The PDK used here is ASAP7 with modified .lib files: the timing, capacitance and power values were changed, while the .lef, .gds and wire RC files are unchanged. All results below are for the modified .lib, and differ from what the original PDK gives.

File: src/rtl/fifo_stream_reader_pkg.sv
// Shared helpers for the FIFO stream reader: latency bound and in-flight counting.
package fifo_stream_reader_pkg;

  localparam int MAX_RD_LATENCY = 3;

  function automatic logic [1:0] count_ones(input logic [MAX_RD_LATENCY-1:0] bits);
    logic [1:0] n;
    n = '0;
    for (int i = 0; i < MAX_RD_LATENCY; i++) begin
      n = n + {1'b0, bits[i]};
    end
    return n;
  endfunction

endpackage

File: src/rtl/stream_out_buf.sv
// Circular output buffer: push at the tail, pop at the head, synchronous flush.
module stream_out_buf
  import fifo_stream_reader_pkg::*;
#(
  parameter int DATA_W = 16,
  parameter int DEPTH = 2,
  localparam int LVL_W = $clog2(DEPTH + 1),
  localparam int PTR_W = (DEPTH > 1) ? $clog2(DEPTH) : 1
) (
  input  logic              clk,
  input  logic              rst,
  input  logic              push,
  input  logic [DATA_W-1:0] push_data,
  input  logic              pop,
  input  logic              flush,
  output logic [LVL_W-1:0]  level,
  output logic [DATA_W-1:0] head_data
);

  logic [DATA_W-1:0] mem [DEPTH];
  logic [PTR_W-1:0]  wr_ptr;
  logic [PTR_W-1:0]  rd_ptr;

  function automatic logic [PTR_W-1:0] next_ptr(input logic [PTR_W-1:0] p);
    return (p == PTR_W'(DEPTH - 1)) ? '0 : p + 1'b1;
  endfunction

  always_ff @(posedge clk or negedge rst) begin
    if (!rst) begin
      wr_ptr <= '0;
      rd_ptr <= '0;
      level  <= '0;
      for (int i = 0; i < DEPTH; i++) begin
        mem[i] <= '0;
      end
    end else if (flush) begin
      wr_ptr <= '0;
      rd_ptr <= '0;
      level  <= '0;
    end else begin
      if (push) begin
        mem[wr_ptr] <= push_data;
        wr_ptr      <= next_ptr(wr_ptr);
      end
      if (pop) begin
        rd_ptr <= next_ptr(rd_ptr);
      end
      case ({push, pop})
        2'b10:   level <= level + 1'b1;
        2'b01:   level <= level - 1'b1;
        default: level <= level;
      endcase
    end
  end

  assign head_data = mem[rd_ptr];

endmodule

File: src/rtl/fifo_stream_reader.sv
// Turns the FIFO pull interface into a valid/ready stream, prefetching enough
// words to cover the RAM read latency so a ready consumer gets one word per clock.
module fifo_stream_reader
  import fifo_stream_reader_pkg::*;
#(
  parameter int DATA_W = 16,
  parameter int RD_LATENCY = 1,
  localparam int BUF_DEPTH = RD_LATENCY + 1,
  localparam int LVL_W = $clog2(BUF_DEPTH + 1)
) (
  input  logic              clk,
  input  logic              rst,
  input  logic              fifo_empty,
  output logic              fifo_rd_en,
  input  logic [DATA_W-1:0] fifo_data,
  output logic              m_valid,
  input  logic              m_ready,
  output logic [DATA_W-1:0] m_data,
  input  logic              i_flush,
  output logic [LVL_W-1:0]  o_level,
  output logic              o_busy
);

  localparam int OCC_W = LVL_W + 1;

  logic [RD_LATENCY-1:0] rd_pipe;
  logic [LVL_W-1:0]      level;
  logic [1:0]            inflight;
  logic [OCC_W-1:0]      occ;
  logic [OCC_W-1:0]      occ_after_pop;
  logic                  pop;
  logic                  capture;

  assign pop      = m_valid && m_ready;
  assign inflight = count_ones(MAX_RD_LATENCY'(rd_pipe));
  assign occ      = OCC_W'(level) + OCC_W'(inflight);
  assign occ_after_pop = occ - OCC_W'(pop);

  // Counting in-flight reads against the buffer space is what makes overflow impossible.
  assign fifo_rd_en = rst && !fifo_empty && !i_flush && (occ_after_pop < OCC_W'(BUF_DEPTH));

  always_ff @(posedge clk or negedge rst) begin
    if (!rst) begin
      rd_pipe <= '0;
    end else if (i_flush) begin
      rd_pipe <= '0;
    end else begin
      rd_pipe <= (rd_pipe << 1) | RD_LATENCY'(fifo_rd_en);
    end
  end

  assign capture = rd_pipe[RD_LATENCY-1] && !i_flush;

  stream_out_buf #(
    .DATA_W (DATA_W),
    .DEPTH  (BUF_DEPTH)
  ) u_buf (
    .clk       (clk),
    .rst       (rst),
    .push      (capture),
    .push_data (fifo_data),
    .pop       (pop),
    .flush     (i_flush),
    .level     (level),
    .head_data (m_data)
  );

  assign m_valid = (level != '0);
  assign o_level = level;
  assign o_busy  = (level != '0) || (rd_pipe != '0);

endmodule

File: config.mk
export PLATFORM = asap7
export DESIGN_NAME = fifo_stream_reader
export DESIGN_NICKNAME = d
export VERILOG_FILES = /design/src/rtl/fifo_stream_reader_pkg.sv /design/src/rtl/stream_out_buf.sv /design/src/rtl/fifo_stream_reader.sv
export SDC_FILE = /design/constraint.sdc
export NUM_CORES = 1
export LEC_CHECK = 0
export ABC_AREA = 1
export BC_NLDM_LIB_FILES = /design/modified/asap7sc7p5t_AO_RVT_FF_nldm_211120.lib /design/modified/asap7sc7p5t_INVBUF_RVT_FF_nldm_220122.lib /design/modified/asap7sc7p5t_OA_RVT_FF_nldm_211120.lib /design/modified/asap7sc7p5t_SIMPLE_RVT_FF_nldm_211120.lib /design/modified/asap7sc7p5t_SEQ_RVT_FF_nldm_220123.lib
export BUFFER_PORTS_ARGS = -buffer_cell BUFx2_ASAP7_75t_R
export CAP_MARGIN = 25
export CORE_ASPECT_RATIO = 2
export CORE_UTILIZATION = 40
export CORNER = BC
export CTS_BUF_LIST = BUFx4_ASAP7_75t_R
export DETAILED_ROUTE_END_ITERATION = 6
export HOLD_SLACK_MARGIN = 2.0
export PLACE_DENSITY = 0.65
export SLEW_MARGIN = 10
export SYNTH_ARGS = -nofsm -noshare
export SYNTH_HDL_FRONTEND = slang
export SYNTH_SLANG_ARGS = --single-unit
File: constraint.sdc
# times in ps, capacitances in fF
create_clock -name clk -period 200 [get_ports clk]
set_input_delay 10 -clock clk [delete_from_list [all_inputs] [get_ports clk]]
set_output_delay 10 -clock clk [all_outputs]
set_load 5 [all_outputs]
File: asap7_excerpts/config.mk
# Excerpt of asap7/config.mk
# A value set with ?= is a default, which the design's own settings replace.
export DONT_USE_CELLS          = *x1p*_ASAP7* *xp*_ASAP7*
export DONT_USE_CELLS          += SDF* ICG*
export IO_PLACER_H             ?= M4
export IO_PLACER_V             ?= M5
export MIN_ROUTING_LAYER       ?= M2
export MIN_CLK_ROUTING_LAYER   ?= M4
export MAX_ROUTING_LAYER       ?= M7
File: asap7_excerpts/tech.lef
# Excerpt of asap7/lef/asap7_tech_1x_201209.lef
LAYER M2
  TYPE ROUTING ;
  DIRECTION HORIZONTAL ;
  WIDTH 0.018 ;
  PITCH 0.045 0.036 ;
END M2
LAYER M3
  TYPE ROUTING ;
  DIRECTION VERTICAL ;
  PITCH 0.036 ;
  WIDTH 0.018 ;
END M3
LAYER M4
  TYPE ROUTING ;
  DIRECTION HORIZONTAL ;
  PITCH 0.048 ;
  WIDTH 0.024 ;
END M4
LAYER M5
  TYPE ROUTING ;
  DIRECTION VERTICAL ;
  PITCH 0.048 ;
  WIDTH 0.024 ;
END M5
LAYER M6
  TYPE ROUTING ;
  DIRECTION HORIZONTAL ;
  PITCH 0.064 ;
  WIDTH 0.032 ;
END M6
LAYER M7
  TYPE ROUTING ;
  DIRECTION VERTICAL ;
  PITCH 0.064 ;
  WIDTH 0.032 ;
  TYPE ROUTING ;
  DIRECTION VERTICAL ;
END M7
# Excerpt of asap7/lef/asap7sc7p5t_28_R_1x_220121a.lef
SITE asap7sc7p5t
  CLASS CORE ;
  SIZE 0.054 BY 0.270 ;
END asap7sc7p5t
File: asap7_excerpts/setRC.tcl
# Excerpt of asap7/setRC.tcl
# Resistance in kohm and capacitance in fF, per um of wire. Final timing uses extracted values instead.
set_layer_rc -layer M2 -resistance 4.62311E-02 -capacitance 1.84542E-01
set_layer_rc -layer M3 -resistance 3.63251E-02 -capacitance 1.53955E-01
set_layer_rc -layer M4 -resistance 2.03083E-02 -capacitance 1.89434E-01
set_layer_rc -layer M5 -resistance 1.93005E-02 -capacitance 1.71593E-01
set_layer_rc -layer M6 -resistance 1.18619E-02 -capacitance 1.76146E-01
set_layer_rc -layer M7 -resistance 1.25311E-02 -capacitance 1.47030E-01
set_wire_rc -signal -resistance 3.23151E-02 -capacitance 1.73323E-01
set_wire_rc -clock -resistance 5.13971E-02 -capacitance 1.44549E-01
File: asap7_excerpts/modified/cells.lib
/* modified .lib (not the original values) */
/* An excerpt, not the whole library; the values are the modified ones that the flow read. It holds,
   for a selection of cell families, the type with the most total area after synthesis of run 1. It
   also covers part of the worst setup path after synthesis of run 1. Some of that path's arcs have
   their delay table, with only the index points near the path's slews and loads. Of an arc's
   conditions, only those that set its delay on the path are kept. Further tables are examples, with
   their first few index points only. Units and nominal conditions, the same in each file, are given
   once. Everything else is left out. */
/* /design/modified/asap7sc7p5t_AO_RVT_FF_nldm_211120.lib (modified) */
library (asap7sc7p5t_AO_RVT_FF_nldm_211120) {
  delay_model : table_lookup;
  capacitive_load_unit (1,ff);
  leakage_power_unit : "1pW";
  time_unit : "1ps";
  voltage_unit : "1V";
  nom_voltage : 0.77;
  lu_table_template (delay_template_7x7_x1) {
    variable_1 : input_net_transition;
    variable_2 : total_output_net_capacitance;
  }
  power_lut_template (power_template_7x7_x1) {
    variable_1 : input_transition_time;
    variable_2 : total_output_net_capacitance;
  }
  cell (AO21x1_ASAP7_75t_R) {
    area : 0.08748;
    leakage_power () {
      value : 54.13;
    }
    pin (Y) {
      direction : output;
      function : "(A1 * A2) + (B)";
      max_capacitance : 46.08;
      internal_power () {
        related_pin : "B";
        when : "(!A1 * !A2)";
        rise_power (power_template_7x7_x1) {
          index_1 ("5, 10, 20");
          index_2 ("0.72, 1.44, 2.88");
          values ( \
            "0.173143, 0.181288, 0.188352", \
            "0.164829, 0.171532, 0.178843", \
            "0.159961, 0.166037, 0.173758" \
          );
        }
      }
    }
    pin (A1) {
      direction : input;
      capacitance : 0.595208;
    }
    pin (A2) {
      direction : input;
      capacitance : 0.608806;
    }
    pin (B) {
      direction : input;
      capacitance : 0.609084;
    }
  }
  cell (AOI21x1_ASAP7_75t_R) {
    area : 0.11664;
    pin (Y) {
      direction : output;
      function : "(!A1 * !B) + (!A2 * !B)";
      max_capacitance : 23.04;
      timing () {
        related_pin : "B";
        timing_sense : negative_unate;
        timing_type : combinational;
        when : "(A1 * !A2)";
        cell_rise (delay_template_7x7_x1) {
          index_1 ("20, 40, 80");
          index_2 ("2.88, 5.76");
          values ( \
            "23.4252, 33.1316", \
            "30.2562, 41.4863", \
            "39.1864, 54.0458" \
          );
        }
      }
    }
    pin (A1) {
      direction : input;
      capacitance : 1.1902;
    }
    pin (A2) {
      direction : input;
      capacitance : 1.04618;
    }
    pin (B) {
      direction : input;
      capacitance : 1.19196;
    }
  }
}
/* /design/modified/asap7sc7p5t_INVBUF_RVT_FF_nldm_220122.lib (modified) */
library (asap7sc7p5t_INVBUF_RVT_FF_nldm_211120) {
  lu_table_template (delay_template_7x7_x1) {
    variable_1 : input_net_transition;
    variable_2 : total_output_net_capacitance;
  }
  cell (BUFx6f_ASAP7_75t_R) {
    area : 0.1458;
    leakage_power () {
      value : 169.605;
    }
    pin (Y) {
      direction : output;
      function : "A";
      max_capacitance : 184.32;
      timing () {
        related_pin : "A";
        timing_sense : positive_unate;
        timing_type : combinational;
        cell_fall (delay_template_7x7_x1) {
          index_1 ("5, 10, 20");
          index_2 ("5.76, 11.52");
          values ( \
            "15.0211, 18.1181", \
            "16.932, 20.0518", \
            "20.4357, 23.4983" \
          );
        }
      }
    }
    pin (A) {
      direction : input;
      capacitance : 1.18651;
    }
  }
  cell (INVx1_ASAP7_75t_R) {
    area : 0.04374;
    leakage_power () {
      value : 35.2255;
    }
    pin (Y) {
      direction : output;
      function : "!A";
      max_capacitance : 46.08;
    }
    pin (A) {
      direction : input;
      capacitance : 0.738413;
    }
  }
  cell (INVx2_ASAP7_75t_R) {
    area : 0.05832;
    pin (Y) {
      direction : output;
      function : "!A";
      max_capacitance : 92.16;
      timing () {
        related_pin : "A";
        timing_sense : negative_unate;
        timing_type : combinational;
        cell_rise (delay_template_7x7_x1) {
          index_1 ("10, 20, 40");
          index_2 ("2.88, 5.76, 11.52");
          values ( \
            "10.0645, 14.5499, 23.5574", \
            "13.2902, 18.6899, 27.6933", \
            "17.6423, 24.9689, 35.8052" \
          );
        }
      }
    }
    pin (A) {
      direction : input;
      capacitance : 1.42609;
    }
  }
}
/* /design/modified/asap7sc7p5t_OA_RVT_FF_nldm_211120.lib (modified) */
library (asap7sc7p5t_OA_RVT_FF_nldm_211120) {
  lu_table_template (delay_template_7x7_x1) {
    variable_1 : input_net_transition;
    variable_2 : total_output_net_capacitance;
  }
  cell (OAI21x1_ASAP7_75t_R) {
    area : 0.11664;
    leakage_power () {
      value : 70.5124;
    }
    pin (Y) {
      direction : output;
      function : "(!A1 * !A2) + (!B)";
      max_capacitance : 46.08;
      timing () {
        related_pin : "A2";
        timing_sense : negative_unate;
        timing_type : combinational;
        cell_fall (delay_template_7x7_x1) {
          index_1 ("10, 20, 40");
          index_2 ("0.72, 1.44, 2.88");
          values ( \
            "12.2494, 15.0038, 20.0947", \
            "14.5561, 17.6683, 23.257", \
            "17.693, 21.5375, 28.1509" \
          );
        }
      }
    }
    pin (A1) {
      direction : input;
      capacitance : 1.28878;
    }
    pin (A2) {
      direction : input;
      capacitance : 1.12208;
    }
    pin (B) {
      direction : input;
      capacitance : 1.43405;
    }
  }
}
/* /design/modified/asap7sc7p5t_SIMPLE_RVT_FF_nldm_211120.lib (modified) */
library (asap7sc7p5t_SIMPLE_RVT_FF_nldm_250407) {
  lu_table_template (delay_template_7x7) {
    variable_1 : input_net_transition;
    variable_2 : total_output_net_capacitance;
  }
  power_lut_template (power_template_7x7) {
    variable_1 : input_transition_time;
    variable_2 : total_output_net_capacitance;
  }
  cell (AND3x1_ASAP7_75t_R) {
    area : 0.08748;
    cell_leakage_power : 45.7824;
    leakage_power () {
      value : 45.7824;
    }
    pin (Y) {
      direction : output;
      function : "(A * B * C)";
      max_capacitance : 46.08;
      timing () {
        related_pin : "A";
        timing_sense : positive_unate;
        timing_type : combinational;
        cell_rise (delay_template_7x7) {
          index_1 ("20, 40");
          index_2 ("0.72, 1.44, 2.88");
          values ( \
            "29.1745, 33.004, 39.5558", \
            "34.1919, 38.0598, 44.7805" \
          );
        }
      }
    }
    pin (A) {
      direction : input;
      capacitance : 0.627189;
    }
    pin (B) {
      direction : input;
      capacitance : 0.587949;
    }
    pin (C) {
      direction : input;
      capacitance : 0.6196;
    }
  }
  cell (NAND3x1_ASAP7_75t_R) {
    area : 0.16038;
    cell_leakage_power : 102.613;
    leakage_power () {
      value : 102.613;
    }
    pin (Y) {
      direction : output;
      function : "(!A) + (!B) + (!C)";
      max_capacitance : 46.08;
      timing () {
        related_pin : "A";
        timing_sense : negative_unate;
        timing_type : combinational;
        cell_rise (delay_template_7x7) {
          index_1 ("5, 10, 20");
          index_2 ("0.72, 1.44");
          values ( \
            "8.48424, 11.0512", \
            "10.3875, 12.8928", \
            "13.3184, 16.5016" \
          );
        }
      }
    }
    pin (A) {
      direction : input;
      capacitance : 1.86109;
    }
    pin (B) {
      direction : input;
      capacitance : 1.81037;
    }
    pin (C) {
      direction : input;
      capacitance : 1.74677;
    }
  }
  cell (NOR2x1_ASAP7_75t_R) {
    area : 0.08748;
    cell_leakage_power : 27.9825;
    leakage_power () {
      value : 27.9825;
    }
    pin (Y) {
      direction : output;
      function : "(!A * !B)";
      max_capacitance : 46.08;
      timing () {
        related_pin : "A";
        timing_sense : negative_unate;
        timing_type : combinational;
        cell_rise (delay_template_7x7) {
          index_1 ("5, 10, 20");
          index_2 ("0.72, 1.44");
          values ( \
            "8.58054, 10.9695", \
            "10.1218, 12.587", \
            "12.1074, 15.0466" \
          );
        }
      }
      internal_power () {
        related_pin : "B";
        rise_power (power_template_7x7) {
          index_1 ("5, 10, 20");
          index_2 ("0.72, 1.44, 2.88");
          values ( \
            "0.460394, 0.471034, 0.479591", \
            "0.448564, 0.457388, 0.469016", \
            "0.446474, 0.450951, 0.458367" \
          );
        }
      }
    }
    pin (A) {
      direction : input;
      capacitance : 0.969602;
    }
    pin (B) {
      direction : input;
      capacitance : 0.982729;
    }
  }
  cell (OR2x2_ASAP7_75t_R) {
    area : 0.08748;
    cell_leakage_power : 106.799;
    leakage_power () {
      value : 106.799;
    }
    pin (Y) {
      direction : output;
      function : "(A) + (B)";
      max_capacitance : 92.16;
      timing () {
        related_pin : "A";
        timing_sense : positive_unate;
        timing_type : combinational;
        cell_rise (delay_template_7x7) {
          index_1 ("5, 10, 20");
          index_2 ("1.44, 2.88, 5.76");
          values ( \
            "18.5688, 21.6307, 27.0284", \
            "20.5977, 23.6517, 29.0594", \
            "24.4217, 27.4755, 32.8689" \
          );
        }
      }
    }
    pin (A) {
      direction : input;
      capacitance : 0.562637;
    }
    pin (B) {
      direction : input;
      capacitance : 0.560601;
    }
  }
  cell (TIEHIx1_ASAP7_75t_R) {
    area : 0.04374;
    cell_leakage_power : 0.683228;
    leakage_power () {
      value : 0.683228;
    }
    pin (H) {
      direction : output;
      function : "1";
    }
  }
  cell (XNOR2x1_ASAP7_75t_R) {
    area : 0.17496;
    cell_leakage_power : 147.466;
    leakage_power () {
      value : 147.466;
    }
    pin (Y) {
      direction : output;
      function : "(A * B) + (!A * !B)";
      max_capacitance : 46.08;
      timing () {
        related_pin : "A";
        timing_sense : non_unate;
        timing_type : combinational;
        cell_rise (delay_template_7x7) {
          index_1 ("5, 10, 20");
          index_2 ("0.72, 1.44, 2.88");
          values ( \
            "12.4545, 15.7824, 22.1773", \
            "15.089, 18.3542, 24.7439", \
            "19.2488, 23.2966, 30.1242" \
          );
        }
      }
    }
    pin (A) {
      direction : input;
      capacitance : 1.52991;
    }
    pin (B) {
      direction : input;
      capacitance : 1.54631;
    }
  }
}
/* /design/modified/asap7sc7p5t_SEQ_RVT_FF_nldm_220123.lib (modified) */
library (asap7sc7p5t_SEQ_RVT_FF_nldm_220123) {
  lu_table_template (delay_template_7x7) {
    variable_1 : input_net_transition;
    variable_2 : total_output_net_capacitance;
  }
  power_lut_template (passive_power_template_7x1) {
    variable_1 : input_transition_time;
  }
  cell (DFFASRHQNx1_ASAP7_75t_R) {
    area : 0.37908;
    leakage_power () {
      value : 114.403;
    }
    pin (QN) {
      direction : output;
      function : "IQN";
      max_capacitance : 46.08;
      timing () {
        related_pin : "CLK";
        timing_sense : non_unate;
        timing_type : rising_edge;
        cell_fall (delay_template_7x7) {
          index_1 ("5, 10");
          index_2 ("0.72, 1.44");
          values ( \
            "36.5224, 40.4407", \
            "38.0546, 41.9779" \
          );
        }
      }
    }
    pin (CLK) {
      direction : input;
      capacitance : 0.467931;
      internal_power () {
        when : "(!D * !RESETN * !SETN * !QN)";
        rise_power (passive_power_template_7x1) {
          index_1 ("5, 10, 20");
          values ( \
            "0.324465, 0.31977, 0.315223" \
          );
        }
      }
    }
    pin (D) {
      direction : input;
      capacitance : 0.579789;
    }
    pin (RESETN) {
      direction : input;
      capacitance : 0.746705;
    }
    pin (SETN) {
      direction : input;
      capacitance : 1.08295;
    }
    ff (IQN,IQNN) {
      clear : "!SETN";
      clocked_on : "CLK";
      next_state : "!D";
      preset : "!RESETN";
    }
  }
}
Results with the modified .lib:
# Word-level counts from Yosys, hierarchy flattened
# Index checks and enable logic that the tools add are counted.
[word_totals]
ff_bits = 37
out_inout_bits = 21
elab_cells = 50
[op_classes]
n_mux = 15
n_eq_ne = 2
add_sub_neg = 6
n_bitwise = 3
n_reduce_logical = 14
n_lt_le_gt_ge = 4
[ops]
columns = ["cell", "n"]
rows = [
  ["2-to-1 mux 16 bit", 4],
  ["bitwise mux 32 bit", 1],
  ["demux 16 bit (select 1 bit)", 1],
  ["2-to-1 mux 1 bit", 7],
  ["logical AND 1 bit", 6],
  ["nonzero test 2 bit", 3],
  ["greater-or-equal comparator 2 bit, second input constant", 2],
  ["inverter 1 -> 2 bit", 2],
  ["case mux 2 bit (2 select lines)", 1],
  ["adder 2 x 1 -> 3 bit", 1],
  ["less-than comparator 3 x 2 -> 1 bit, second input constant", 1],
  ["nonzero test 3 bit", 1],
  ["subtractor 3 x 1 -> 3 bit", 1],
  ["adder 1 bit, second input constant", 2],
  ["adder 2 x 1 -> 2 bit, second input constant", 1],
  ["equality test 2 x 1 -> 1 bit, second input constant", 1],
  ["equality test 2 bit, second input constant", 1],
  ["zero test 1 bit", 2],
  ["less-than comparator 2 x 1 -> 1 bit, second input constant", 1],
  ["2-to-1 mux 2 bit", 1],
  ["AND reduction 2 bit", 1],
  ["subtractor 2 x 1 -> 2 bit, second input constant", 1],
  ["logical OR 1 bit", 1],
  ["inverter 1 bit", 1],
]

# Logic depth before layout (Yosys ltp)
# Gate-level depths: netlist of run 1.
[logic_depth]
ltp_word = 6
ltp_mapped = 7

# Hierarchy
# From an unflattened synthesis of run 1, not the netlist that was laid out.
[unflattened]
hier_cells = 190
hier_area_um2 = 29.131
[modules_own_cells]
columns = ["module", "area_per_inst_um2", "cells_per_inst", "instances"]
rows = [
  ["stream_out_buf", 26.929, 172, 1],
  ["fifo_stream_reader", 2.202, 18, 1],
]

# Worst setup path before layout of run 1
# No wires, ideal clock.
[synth_path]
path_type = "reg2reg"
startpoint = "reg u_buf.level[1]"
endpoint = "reg rd_pipe"
t_required_ps = 180.2
slack_ps = 16.9
t_arrival_ps = 163.3
path_buffers = 1
stages_incl_launch_ff = 6
path_cell_list = "DFFASRHQNx1 > BUFx6f > INVx2 > AND3x1 > OAI21x1 > AOI21x1"
[synth_via]
elab_chain_len = 6
word_cells_on_any_way = 7
classes_between = "add/sub (2); order compare (1); mux (1); reduce/logical (3)"
[synth_lines]
columns = ["element", "line", "source"]
rows = [
  ["from (decl)", "stream_out_buf.sv:16", "output logic [LVL_W-1:0] level,"],
  ["from (signal assigned)", "stream_out_buf.sv:49", "2'b10: level <= level + 1'b1;"],
  ["from (signal assigned)", "stream_out_buf.sv:50", "2'b01: level <= level - 1'b1;"],
  ["from (signal assigned)", "stream_out_buf.sv:51", "default: level <= level;"],
  ["parallel branches: the longest is 2 deep, another holds adder 2 x 1 -> 3 bit", "--", ""],
  ["subtractor 3 x 1 -> 3 bit *", "fifo_stream_reader.sv:37", "assign occ_after_pop = occ - OCC_W'(pop);"],
  ["less-than comparator 3 x 2 -> 1 bit *", "fifo_stream_reader.sv:40", "assign fifo_rd_en = rst && !fifo_empty && !i_flush && (occ_after_pop < OCC_W'(BUF_DEPTH));"],
  ["logical AND 1 bit *", "fifo_stream_reader.sv:40", ""],
  ["via fifo_rd_en", "fifo_stream_reader.sv:14", "output logic fifo_rd_en,"],
  ["2-to-1 mux 1 bit *", "fifo_stream_reader.sv:45", "end else if (i_flush) begin"],
  ["to (signal assigned)", "fifo_stream_reader.sv:48", "rd_pipe <= (rd_pipe << 1) | RD_LATENCY'(fifo_rd_en);"],
  ["to (decl)", "fifo_stream_reader.sv:26", "logic [RD_LATENCY-1:0] rd_pipe;"],
]
# Mark *: on every way through the listed nets, which the timed path passes.
# A chain may end at the register's enable or synchronous reset.

# Final worst setup path of run 1
[layout_path]
startpoint = "reg u_buf.level[1]"
endpoint = "out fifo_rd_en"
[layout_via]
elab_chain_len = 5
word_cells_on_any_way = 6
classes_between = "add/sub (2); order compare (1); reduce/logical (3)"
[layout_lines]
columns = ["element", "line"]
rows = [
  ["parallel branches: the longest is 2 deep, another holds adder 2 x 1 -> 3 bit", "--"],
  ["subtractor 3 x 1 -> 3 bit *", "fifo_stream_reader.sv:37"],
  ["less-than comparator 3 x 2 -> 1 bit *", "fifo_stream_reader.sv:40"],
  ["logical AND 1 bit *", "fifo_stream_reader.sv:40"],
  ["to (decl)", "fifo_stream_reader.sv:14"],
]
# Every way passes the cells marked *.

# Cells and area after synthesis of run 1, for the excerpt's cell types
[synth_cells_by_type]
columns = ["cell_type", "n", "area_um2"]
rows = [
  ["DFFASRHQNx1", 37, 14.026],
  ["NOR2x1", 51, 4.461],
  ["AO21x1", 38, 3.324],
  ["AOI21x1", 9, 1.050],
  ["INVx1", 24, 1.050],
  ["BUFx6f", 6, 0.875],
  ["OAI21x1", 2, 0.233],
  ["AND3x1", 2, 0.175],
  ["INVx2", 3, 0.175],
  ["XNOR2x1", 1, 0.175],
  ["NAND3x1", 1, 0.160],
  ["OR2x2", 1, 0.087],
  ["TIEHIx1", 1, 0.044],
  ["types not in the excerpt (9)", 26, 2.639],
  ["all cells", 202, 28.475],
]

# Worst setup path after synthesis of run 1, arc by arc
# No wires, ideal clock.
[synth_launch]
path_type = "reg2reg"
launch_clock_arrival_ps = 0.0
[synth_arcs]
columns = ["cell_type", "pins", "edges", "input_slew_ps", "fanout", "output_load_fF", "arc_delay_ps", "t_out_ps"]
rows = [
  ["DFFASRHQNx1", "CLK to QN", "rise to fall", 0.0, 1, 1.18, 37.5, 37.5],
  ["BUFx6f", "A to Y", "fall to fall", 17.4, 5, 8.09, 20.8, 58.3],
  ["INVx2", "A to Y", "fall to rise", 11.9, 3, 7.44, 17.9, 76.2],
  ["AND3x1", "A to Y", "rise to rise", 28.4, 2, 1.72, 36.4, 112.6],
  ["OAI21x1", "A2 to Y", "rise to fall", 22.4, 1, 1.19, 17.0, 129.7],
  ["AOI21x1", "B to Y", "fall to rise", 22.7, 2, 5.58, 33.6, 163.3],
]
[synth_path_end]
t_arrival_ps = 163.3
t_required_ps = 180.2
slack_ps = 16.9

Results with the modified .lib:
==> reports/summary.txt, run 1 <==
Power Dens Cells -> 35400 mW/mm2
worst reg2reg path depth -> 7
type of the worst setup path -> reg -> out
first-pass iteration count of the detailed router -> 3
HP Class -> in -> async
Seq/Total Area, Yosys -> 49.3%
relative slew slack -> 72.1%
worst slack, placed -> 12.8 ps
height of the die -> 13.9 um
Layout area overhead -> 38.7%
Crit Path Max Fanout -> 2
Post-Route WL -> 492 um
Fin. Hold Viols -> 0
Final WS setup -> -4.39 ps
failing checks -> setup timing
unrepaired setup endpoints after global routing -> yes
Gate Count Post-Synth -> 202
Synth Area per Inst -> 0.141 um2
Crit. Startpoint -> u_buf.level[1]
Max VDD drop -> 8.38 mV
startpoint types -> flop
Port Buffers -> 41
CP endpoint kind -> output port
r2r endpoint -> u_buf.level[1]
fraction of layout cells with a size suffix above 1 -> 38.2%
R2R setup slack -> 18 ps
synthesized flop and latch total -> 37
CTS tree -> built
actual slew at the worst max-slew pin -> 89.3 ps
CTS Buffer Depth -> 2
clock latency at the later pin of the worst-skew pair -> 46 ps
worst hold slack -> 2.25 ps
grt ovf -> 0
drt initial violations -> 50
Tot GR Track Use -> 6.18%
via count -> 1997
Min Clock Period, post-route -> 204 ps
num rows -> 43
# diodes -> 0
Clock transition at path regs -> 17 ps
Core ar. -> 69.0 um2
die area -> 111 um2
mean routed wirelength per cell -> 1.19 um
chip width -> 7.97 um
share of the synthesized area in the top cell type -> 49.3%
final setup fails -> 1
Max Cap Viol -> 0
FMAX -> 4.89 GHz
top cells by area, synth -> DFFASRHQNx1, NOR2x1, AO21x1
Post-route DRC -> 0
Mapped Area -> 28.5 um2
outcome -> complete, but fails checks
CP required -> 190 ps
RR Startpoint -> u_buf.level[0]
number of synthesis warnings -> 1
number of global-route vias before repair -> 2084
Root Driver -> BUFx4
Final HPWL DP -> 359 um
most common cell in the netlist -> NOR2x1
total CTS buffers -> 5
Post-synth top cells -> NOR2x1, AO21x1, DFFASRHQNx1
post-route ant nets -> 0
routability cong. -> 0.544
num ports -> 42
post-synth top area cell -> DFFASRHQNx1
pin count of the biggest net entering global routing -> 38
Crit path arrival time -> 194 ps
asr flop ratio synth -> 100%
P_leak -> 0.0119 uW
H-tree levels -> 2
number of distinct library cells after synthesis -> 22
Clock Skews -> 2.42 ps
Slew Viols, Final -> 0
Vias/cell -> 4.84
TritonCTS Sinks -> 37
first-pass GRT wire length -> 851 um
Initial Util -> 41.3%
NumNets Final -> 347
Tcrit/Tclk final -> 102%
ys flop type -> DFFASRHQNx1
-- metrics by stage --
| stage | instances | cell area [um2] | setup TNS (ps) | util [%] | power, uW |
|---|---|---|---|---|---|
| 5_1_grt | 413 | 39.5 | -12.4 | 57.3 | 1450 |
| 6_report | 413 | 39.5 | -4.39 | 57.3 | 1400 |
| 2_1_floorplan | 238 | 30.0 | 0 | - | 1010 |
| 3_5_place_dp | 364 | 35.3 | 0 | 51.2 | 1150 |
| 4_1_cts | 412 | 39.2 | -9.00 | 56.9 | 1400 |
| 3_3_place_gp | 364 | 35.3 | 0 | 51.2 | 1140 |
-- registers in the layout (all words and copies together) (netlist names) --
register / flops
rd_pipe: 1
u_buf.mem: 32
u_buf.level: 2
u_buf.wr_ptr: 1
u_buf.rd_ptr: 1
-- kinds of logic (layout without fill, tap and decap cells) --
logic type             Yosys count  count (layout)  synth area share [%]
XOR/XNOR                         1               1                 0.614
buffers and inverters           41             130                  9.63
AND/OR/NAND/NOR                 60              60                  19.5
other                            1              37                 0.154
flip-flops                      37              37                  49.3
AO/OA/AOI/OAI                   62              62                  20.8
-- layout make-up --
class / count / area (um2)
Clock buffer: 8 / 0.816
Fill cell: 420 / 29.5
Inverter: 28 / 1.30
Multi-Input combinational cell: 123 / 11.8
Sequential cell: 37 / 14.0
Tap cell: 86 / 2.51
Tie cell: 37 / 1.62
Timing Repair Buffer: 94 / 7.44
-- power by group --
| part | total [uW] | switching [uW] | internal (uW) |
|---|---|---|---|
| registers | 451 | 73.1 | 378 |
| clock network | 198 | 78.2 | 119 |
| logic | 747 | 349 | 398 |
| total | 1400 | 500 | 896 |
-- cell usage in the layout, fill, tap and decap left out --
cell,netlist,final
AND3x1,2,1
AND3x4,0,1
AO21x1,38,38
AO21x2,12,12
AOI21x1,9,9
BUFx2,5,74
BUFx3,1,15
BUFx4,0,8
BUFx6f,6,5
DFFASRHQNx1,37,37
INVx1,24,24
INVx2,3,3
INVx3,1,1
NAND2x1,1,1
NAND2x2,1,1
NAND3x1,1,1
NOR2x1,51,51
NOR2x2,3,3
OA21x2,1,1
OAI21x1,2,2
OR2x2,1,1
TIEHIx1,1,37
XNOR2x1,1,1
-- what timing repair did --
item | in CTS | in global routing
endpoints found under the setup margin | 13 | 14
hold buffers | 35 | 0
hold endpoints to repair | 72 | 0
resized for setup | 2 | 4
setup buffers | 5 | 1
pin swaps | 1 | 0
-- worst max-delay path by stage --
stage                 endpoint  slack [ps]  depth (start not counted)
floorplan              rd_pipe          17                          5
global placement    fifo_rd_en          16                          5
detailed placement  fifo_rd_en          13                          5
CTS                 fifo_rd_en          -9                          5
global route        fifo_rd_en         -12                          5
finish              fifo_rd_en          -4                          5
-- worst max-delay path: stages (launching register included) --
cell and delay, ps:
DFFASRHQNx1 49, INVx2 13, AND3x4 31, OAI21x1 14, AOI21x1 18, BUFx3 22
-- per-layer routing --
layer	GRT usage (%)	part of all wire (%)	wire length, um
M2	10.9	34	165
M3	13.2	54	265
M4	2.59	6.9	34
M5	3.42	5.5	27
M6	0	0	0
M7	0	0	0
No activity file was read; power rests on OpenSTA's default activity.
==> inputs of run 2 (changes only) <==
- CTS_BUF_LIST: BUFx4_ASAP7_75t_R -> BUFx8_ASAP7_75t_R
- PLACE_DENSITY: 0.65 -> 0.67
- clock period: 200 -> 174 ps (I/O delays scaled with it)
Results with the modified .lib:
==> reports/summary.txt, run 2 (synthesis gave the netlist of run 1 again) <==
outcome -> complete, but fails checks
failing checks -> setup timing
commonest cells after routing, fill and taps aside -> BUFx2, NOR2x1, AO21x1
Clock transition at path regs -> 12 ps (-4 ps)
Core ar. -> 69.0 um2 (unchanged)
M4 wire len -> 46 um (+35%)
Int Power -> 1150 uW (+28%)
Slew Viols, Final -> 0 (unchanged)
Initial Util -> 41.3% (unchanged)
Layout area overhead -> 43.6%
Max VDD drop -> 8.57 mV (+2.3%)
Post-Route WL -> 535 um (+8.7%)
mean routed wirelength per cell -> 1.30 um (+9.5%)
hold path start -> fifo_data[6]
Fin. Hold Viols -> 0 (unchanged)
Buf+Inv Stages, Crit Path -> 3 (+1)
# diodes -> 0 (unchanged)
total CTS buffers -> 5 (unchanged)
first-pass GRT wire length -> 880 um (+3.4%)
H-tree levels -> 2 (unchanged)
chip width -> 7.97 um (unchanged)
startpoint types -> flop
FMAX -> 4.92 GHz
Biggest register -> u_buf.mem
grt ovf -> 0 (unchanged)
clock latency at the later pin of the worst-skew pair -> 40 ps (-6 ps)
TritonCTS Sinks -> 37 (unchanged)
Largest regs -> u_buf.mem: 32 flops, u_buf.level: 2 flops
Power Dens Cells -> 43600 mW/mm2 (+23%)
final setup fails -> 16 (+15)
logic gate share of total power -> 54.5% (+1.0 points)
Vias/cell -> 5.10 (+5.4%)
switching share of power -> 35.5% (-0.31 points)
unrepaired setup endpoints after global routing -> yes
Max Cap Viol -> 0 (unchanged)
Crit Path Max Fanout -> 2 (unchanged)
Post-route DRC -> 0 (unchanged)
total power -> 1780 uW (+28%)
CP endpoint kind -> output port
fin cells -> 410 (-0.73%)
pin count of the biggest net entering global routing -> 38 (unchanged)
R2R setup slack -> -19 ps (-38 ps)
DRT M2 WL -> 170 um (+3.0%)
Tcrit/Tclk final -> 117%
routability cong. -> 0.544 (+0.15%)
num ports -> 42 (unchanged)
Clock Skews -> 1.23 ps (-1.18 ps)
Largest register FFs -> 32 (unchanged)
Crit path arrival time -> 195 ps (about the same)
actual slew at the worst max-slew pin -> 98.0 ps (+8.72 ps)
via count -> 2090 (+4.7%)
RR Startpoint -> u_buf.level[1]
die area -> 111 um2 (unchanged)
Clk pwr share -> 15.8% (+1.6 points)
r2r endpoint -> u_buf.level[1]
number of global-route vias before repair -> 2083 (-0.048%)
slowest stage delay, CP -> 42 ps (-7 ps)
P_leak -> 0.0133 uW (+12%)
CP max stage cell -> DFFASRHQNx1
Root Driver -> BUFx8
Min Clock Period, post-route -> 203 ps
NumNets Final -> 344 (-0.86%)
fraction of layout cells with a size suffix above 1 -> 40.7% (+2.5 points)
drt initial violations -> 49 (-2.0%)
Core Util, Final -> 59.3% (+2.0 points)
register share of total power -> 29.8% (-2.5 points)
num rows -> 43 (unchanged)
HP Class -> in -> reg
Hold Path Sink -> u_buf.mem[6]
relative slew slack -> 69.4% (-2.7 points)
Tot GR Track Use -> 6.37% (+0.19 points)
type of the worst setup path -> reg -> out
first-pass iteration count of the detailed router -> 2 (-1)
cell family with most CP delay -> buffers and inverters
Final HPWL DP -> 359 um (about the same)
fill count -> 399 (-5.0%)
post-route ant nets -> 0 (unchanged)
WHS Path Cells -> 3
CTS tree -> built
Psw -> 633 uW (+27%)
worst reg2reg path depth -> 8 (+1)
Port Buffers -> 41 (unchanged)
routed wl M3 -> 289 um (+9.1%)
CP required -> 165 ps (-25 ps)
CP cell instances -> BUFx6f -> INVx5 -> AND3x4 -> AO21x1 -> AOI21x1 -> BUFx3
height of the die -> 13.9 um (unchanged)
CTS Buffer Depth -> 2 (unchanged)
commonest non-fill, non-tap cell in the layout -> BUFx2
Placed Instances -> 364 (unchanged)
Final WS setup -> -29.4 ps (-25.0 ps)
run 2: cell type report:
class	instances	area, um2	share of cell area (%)
flip-flops and latches	37	14.0	34.3
multi-input cells	123	12.4	30.2
repair buffers	91	7.95	19.4
well taps	86	2.51	6.13
tie cells	37	1.62	3.96
inverters	28	1.34	3.28
clock buffers	5	0.875	2.14
clock inverters	3	0.204	0.499
run 2: stage by stage:
| step | setup slack, ps | hold WS [ps] | instance area [um2] | setup TNS (ps) |
|---|---|---|---|---|
| CTS | -30.1 | 2.09 | 40.3 | -194 |
| global route | -34.3 | 2.30 | 40.9 | -377 |
| global placement | 3.72 | 30.9 | 35.4 | 0 |
| finish | -29.4 | 2.47 | 40.9 | -257 |
| detailed placement | 2.48 | 31.3 | 35.4 | 0 |
| floorplan | 0.508 | -8.20 | 30.1 | 0 |
run 2: worst min-delay path, cell delays in order:
cell	delay, ps
BUFx2	12
BUFx2	15
AO21x1	19
run 2: how the worst max path moves through the flow:
stage,startpoint,endpoint,slack (ps),cells past startpoint
6_report,u_buf.level[1],fifo_rd_en,-29,6
5_1_grt,u_buf.level[1],fifo_rd_en,-34,6
4_1_cts,u_buf.level[1],fifo_rd_en,-30,6
3_3_place_gp,u_buf.level[1],fifo_rd_en,4,6
2_1_floorplan,u_buf.level[1],rd_pipe,0.5,5
3_5_place_dp,u_buf.level[0],u_buf.level[1],2,5
run 2: metal layers:
layer / vias up / track usage, % / part of all wire, %
M2: 1130 / 11.5 / 32
M6: 0 / 0 / 0
M7: - / 0 / 0
M4: 28 / 2.48 / 8.6
M1: 831 / - / -
M3: 101 / 13.7 / 54
M5: 0 / 3.27 / 5.2
run 2: what timing repair did:
action / 4_1_cts / 5_1_grt
hold buffers: 29 / 0
resized for setup: 34 / 16
setup endpoints to repair: 19 / 25
endpoints found under the hold margin: 69 / 0
gates cloned: 2 / 1
pin swaps: 7 / 7
setup buffers: 4 / 2
run 2: power groups by stage:
stage / combinational (uW) / clock [uW] / sequential (uW)
2_1_floorplan: 646 / 0 / 516
6_report: 971 / 281 / 530
5_1_grt: 1010 / 293 / 538
3_3_place_gp: 793 / 0 / 531
3_5_place_dp: 797 / 0 / 532
4_1_cts: 919 / 286 / 530
==> inputs of run 3 (changes only) <==
- GPL_TIMING_DRIVEN: unset -> 0
- MAX_ROUTING_LAYER: unset -> M5
Results with the modified .lib:
==> reports/summary.txt, run 3 (synthesis gave the netlist of run 1 again) <==
register share of total power -> 28.2% (-1.6 points)
area occupied by multi-input gates -> 12.7 um2 (+2.8%)
CP max stage cell -> DFFASRHQNx1
NumNets Final -> 365 (+6.1%)
Crit Path Max Fanout -> 2 (unchanged)
FMAX -> 4.95 GHz (+0.67%)
Root Driver -> BUFx8
Final WS setup -> -28.0 ps (+1.35 ps)
Tot GR Track Use -> 9.27% (+2.9 points)
CP required -> 165 ps (about the same)
first-pass GRT wire length -> 958 um (+8.9%)
Sequential cell area -> 14.0 um2 (unchanged)
Core ar. -> 69.0 um2 (unchanged)
M4 wire len -> 33 um (-28%)
P_leak -> 0.0159 uW (+20%)
Final HPWL DP -> 395 um (+9.9%)
# diodes -> 0 (unchanged)
Largest register FFs -> 32 (unchanged)
Clk pwr share -> 14.8% (-1.0 points)
Port Buffers -> 40 (-2.4%)
Biggest register -> u_buf.mem
Clock transition at path regs -> 13 ps (about the same)
Power Dens Cells -> 42900 mW/mm2 (-1.5%)
unrepaired setup endpoints after global routing -> yes
TritonCTS Sinks -> 37 (unchanged)
slowest stage delay, CP -> 42 ps (about the same)
Post-Route WL -> 601 um (+12%)
Fin. Hold Viols -> 0 (unchanged)
Vias/cell -> 5.03 (-1.3%)
routed wl M3 -> 352 um (+22%)
failing checks -> setup timing
clock latency at the later pin of the worst-skew pair -> 40 ps (about the same)
startpoint types -> flop
H-tree levels -> 2 (unchanged)
CP endpoint kind -> output port
Largest regs -> u_buf.mem: 32 flops, u_buf.level: 2 flops
Clock Skews -> 1.45 ps (+0.212 ps)
CP cell instances -> BUFx6f -> INVx5 -> AND3x4 -> AO21x1 -> AOI21x1 -> BUFx3
Min Clock Period, post-route -> 202 ps (-1.35 ps)
fill count -> 398 (-0.25%)
outcome -> complete, but fails checks
relative slew slack -> 59.5% (-9.9 points)
logic gate share of total power -> 57.0% (+2.5 points)
commonest cells after routing, fill and taps aside -> BUFx2, AO21x1, DFFASRHQNx1, TIEHIx1, NOR2x1
pin count of the biggest net entering global routing -> 38 (unchanged)
fraction of layout cells with a size suffix above 1 -> 46.1% (+5.3 points)
CTS Buffer Depth -> 2 (unchanged)
grt ovf -> 0 (unchanged)
mean routed wirelength per cell -> 1.39 um (+6.9%)
chip width -> 7.97 um (unchanged)
Crit path arrival time -> 193 ps (about the same)
Initial Util -> 41.3% (unchanged)
Max Cap Viol -> 0 (unchanged)
Slew Viols, Final -> 0 (unchanged)
HP Class -> in -> reg
switching share of power -> 34.9% (-0.68 points)
Total Neg Setup Slack -> -249 ps (+7.82 ps)
drt initial violations -> 22 (-55%)
Layout area overhead -> 54.8%
routability cong. -> 0.571 (+4.9%)
worst slack, placed -> -15.5 ps (-18.0 ps)
total CTS buffers -> 5 (unchanged)
via count -> 2168 (+3.7%)
DRT M2 WL -> 193 um (+14%)
final setup fails -> 21 (+5)
Max VDD drop -> 9.75 mV (+14%)
Post-route DRC -> 0 (unchanged)
num ports -> 42 (unchanged)
actual slew at the worst max-slew pin -> 130 ps (+31.5 ps)
number of global-route vias before repair -> 2120 (+1.8%)
CTS tree -> built
first-pass iteration count of the detailed router -> 2 (unchanged)
Psw -> 660 uW (+4.2%)
commonest non-fill, non-tap cell in the layout -> BUFx2
num rows -> 43 (unchanged)
type of the worst setup path -> reg -> out
Int Power -> 1230 uW (+7.3%)
Tcrit/Tclk final -> 116% (-0.78 points)
die area -> 111 um2 (unchanged)
post-route ant nets -> 0 (unchanged)
height of the die -> 13.9 um (unchanged)
[run 3: cell count changes in the layout (fill, tap and decap cells not counted), sizes merged]
cell,before,now
BUF,96,117
[run 3: final timing paths]
path,from,endpoint,slack [ps],cells after the start
max,u_buf.level[1],fifo_rd_en,-28,6
min,fifo_data[15],u_buf.mem[15],3,3
min in group asynchronous,rst,u_buf.mem[29],6,2
min reg2reg,u_buf.mem[18],u_buf.mem[18],60,2
max reg2reg,u_buf.level[1],u_buf.level[1],-22,8
max in group asynchronous,rst,u_buf.mem[20],141,2
[run 3: per-stage QoR]
stage / total power, uW / cell area [um2] / hold WS (ps) / util, % / std cells
2_1_floorplan: 1160 / 30.1 / -8.20 / - / 238
3_3_place_gp: 1330 / 35.5 / 31.0 / 51.5 / 364
3_5_place_dp: 1330 / 35.5 / 31.1 / 51.5 / 364
4_1_cts: 1830 / 42.3 / 2.41 / 61.4 / 418
5_1_grt: 1950 / 44.1 / 2.41 / 63.9 / 431
6_report: 1890 / 44.1 / 2.92 / 63.9 / 431
[run 3: layout make-up]
class / count / area share, %
multi-input combinational: 123 / 28.8
clock inverter: 3 / 0.463
sequential: 37 / 31.8
clock buffer: 5 / 1.98
buffer: 13 / 4.50
tap: 86 / 5.69
timing repair buffer: 99 / 20.0
tie: 37 / 3.67
inverter: 28 / 3.04
[run 3: critical path, delay by kind of cell, from the launching register on]
kind	cells	cell delay (ps)
flops	1	42
buf+inv	3	45
compound gates	2	37
simple gates	1	27
[run 3: power groups by stage]
stage	clock [uW]	sequential (uW)	combinational (uW)
floorplan	0	516	646
global placement	0	521	806
detailed placement	0	523	808
CTS	286	534	1010
global route	296	542	1110
finish	281	533	1080
[run 3: metal layers]
layer	share of wire [%]	GRT usage (%)
M7	0	-
M3	59	16.5
M6	0	-
M2	32	12.7
M5	3.7	2.89
M4	5.5	2.00
[run 3: what timing repair did]
action,4_1_cts,5_1_grt
setup buffers,11,11
gates cloned,2,2
endpoints found under the setup margin,47,46
pin swaps,5,14
endpoints found under the hold margin,73,0
resized for setup,55,17
hold buffers,33,0
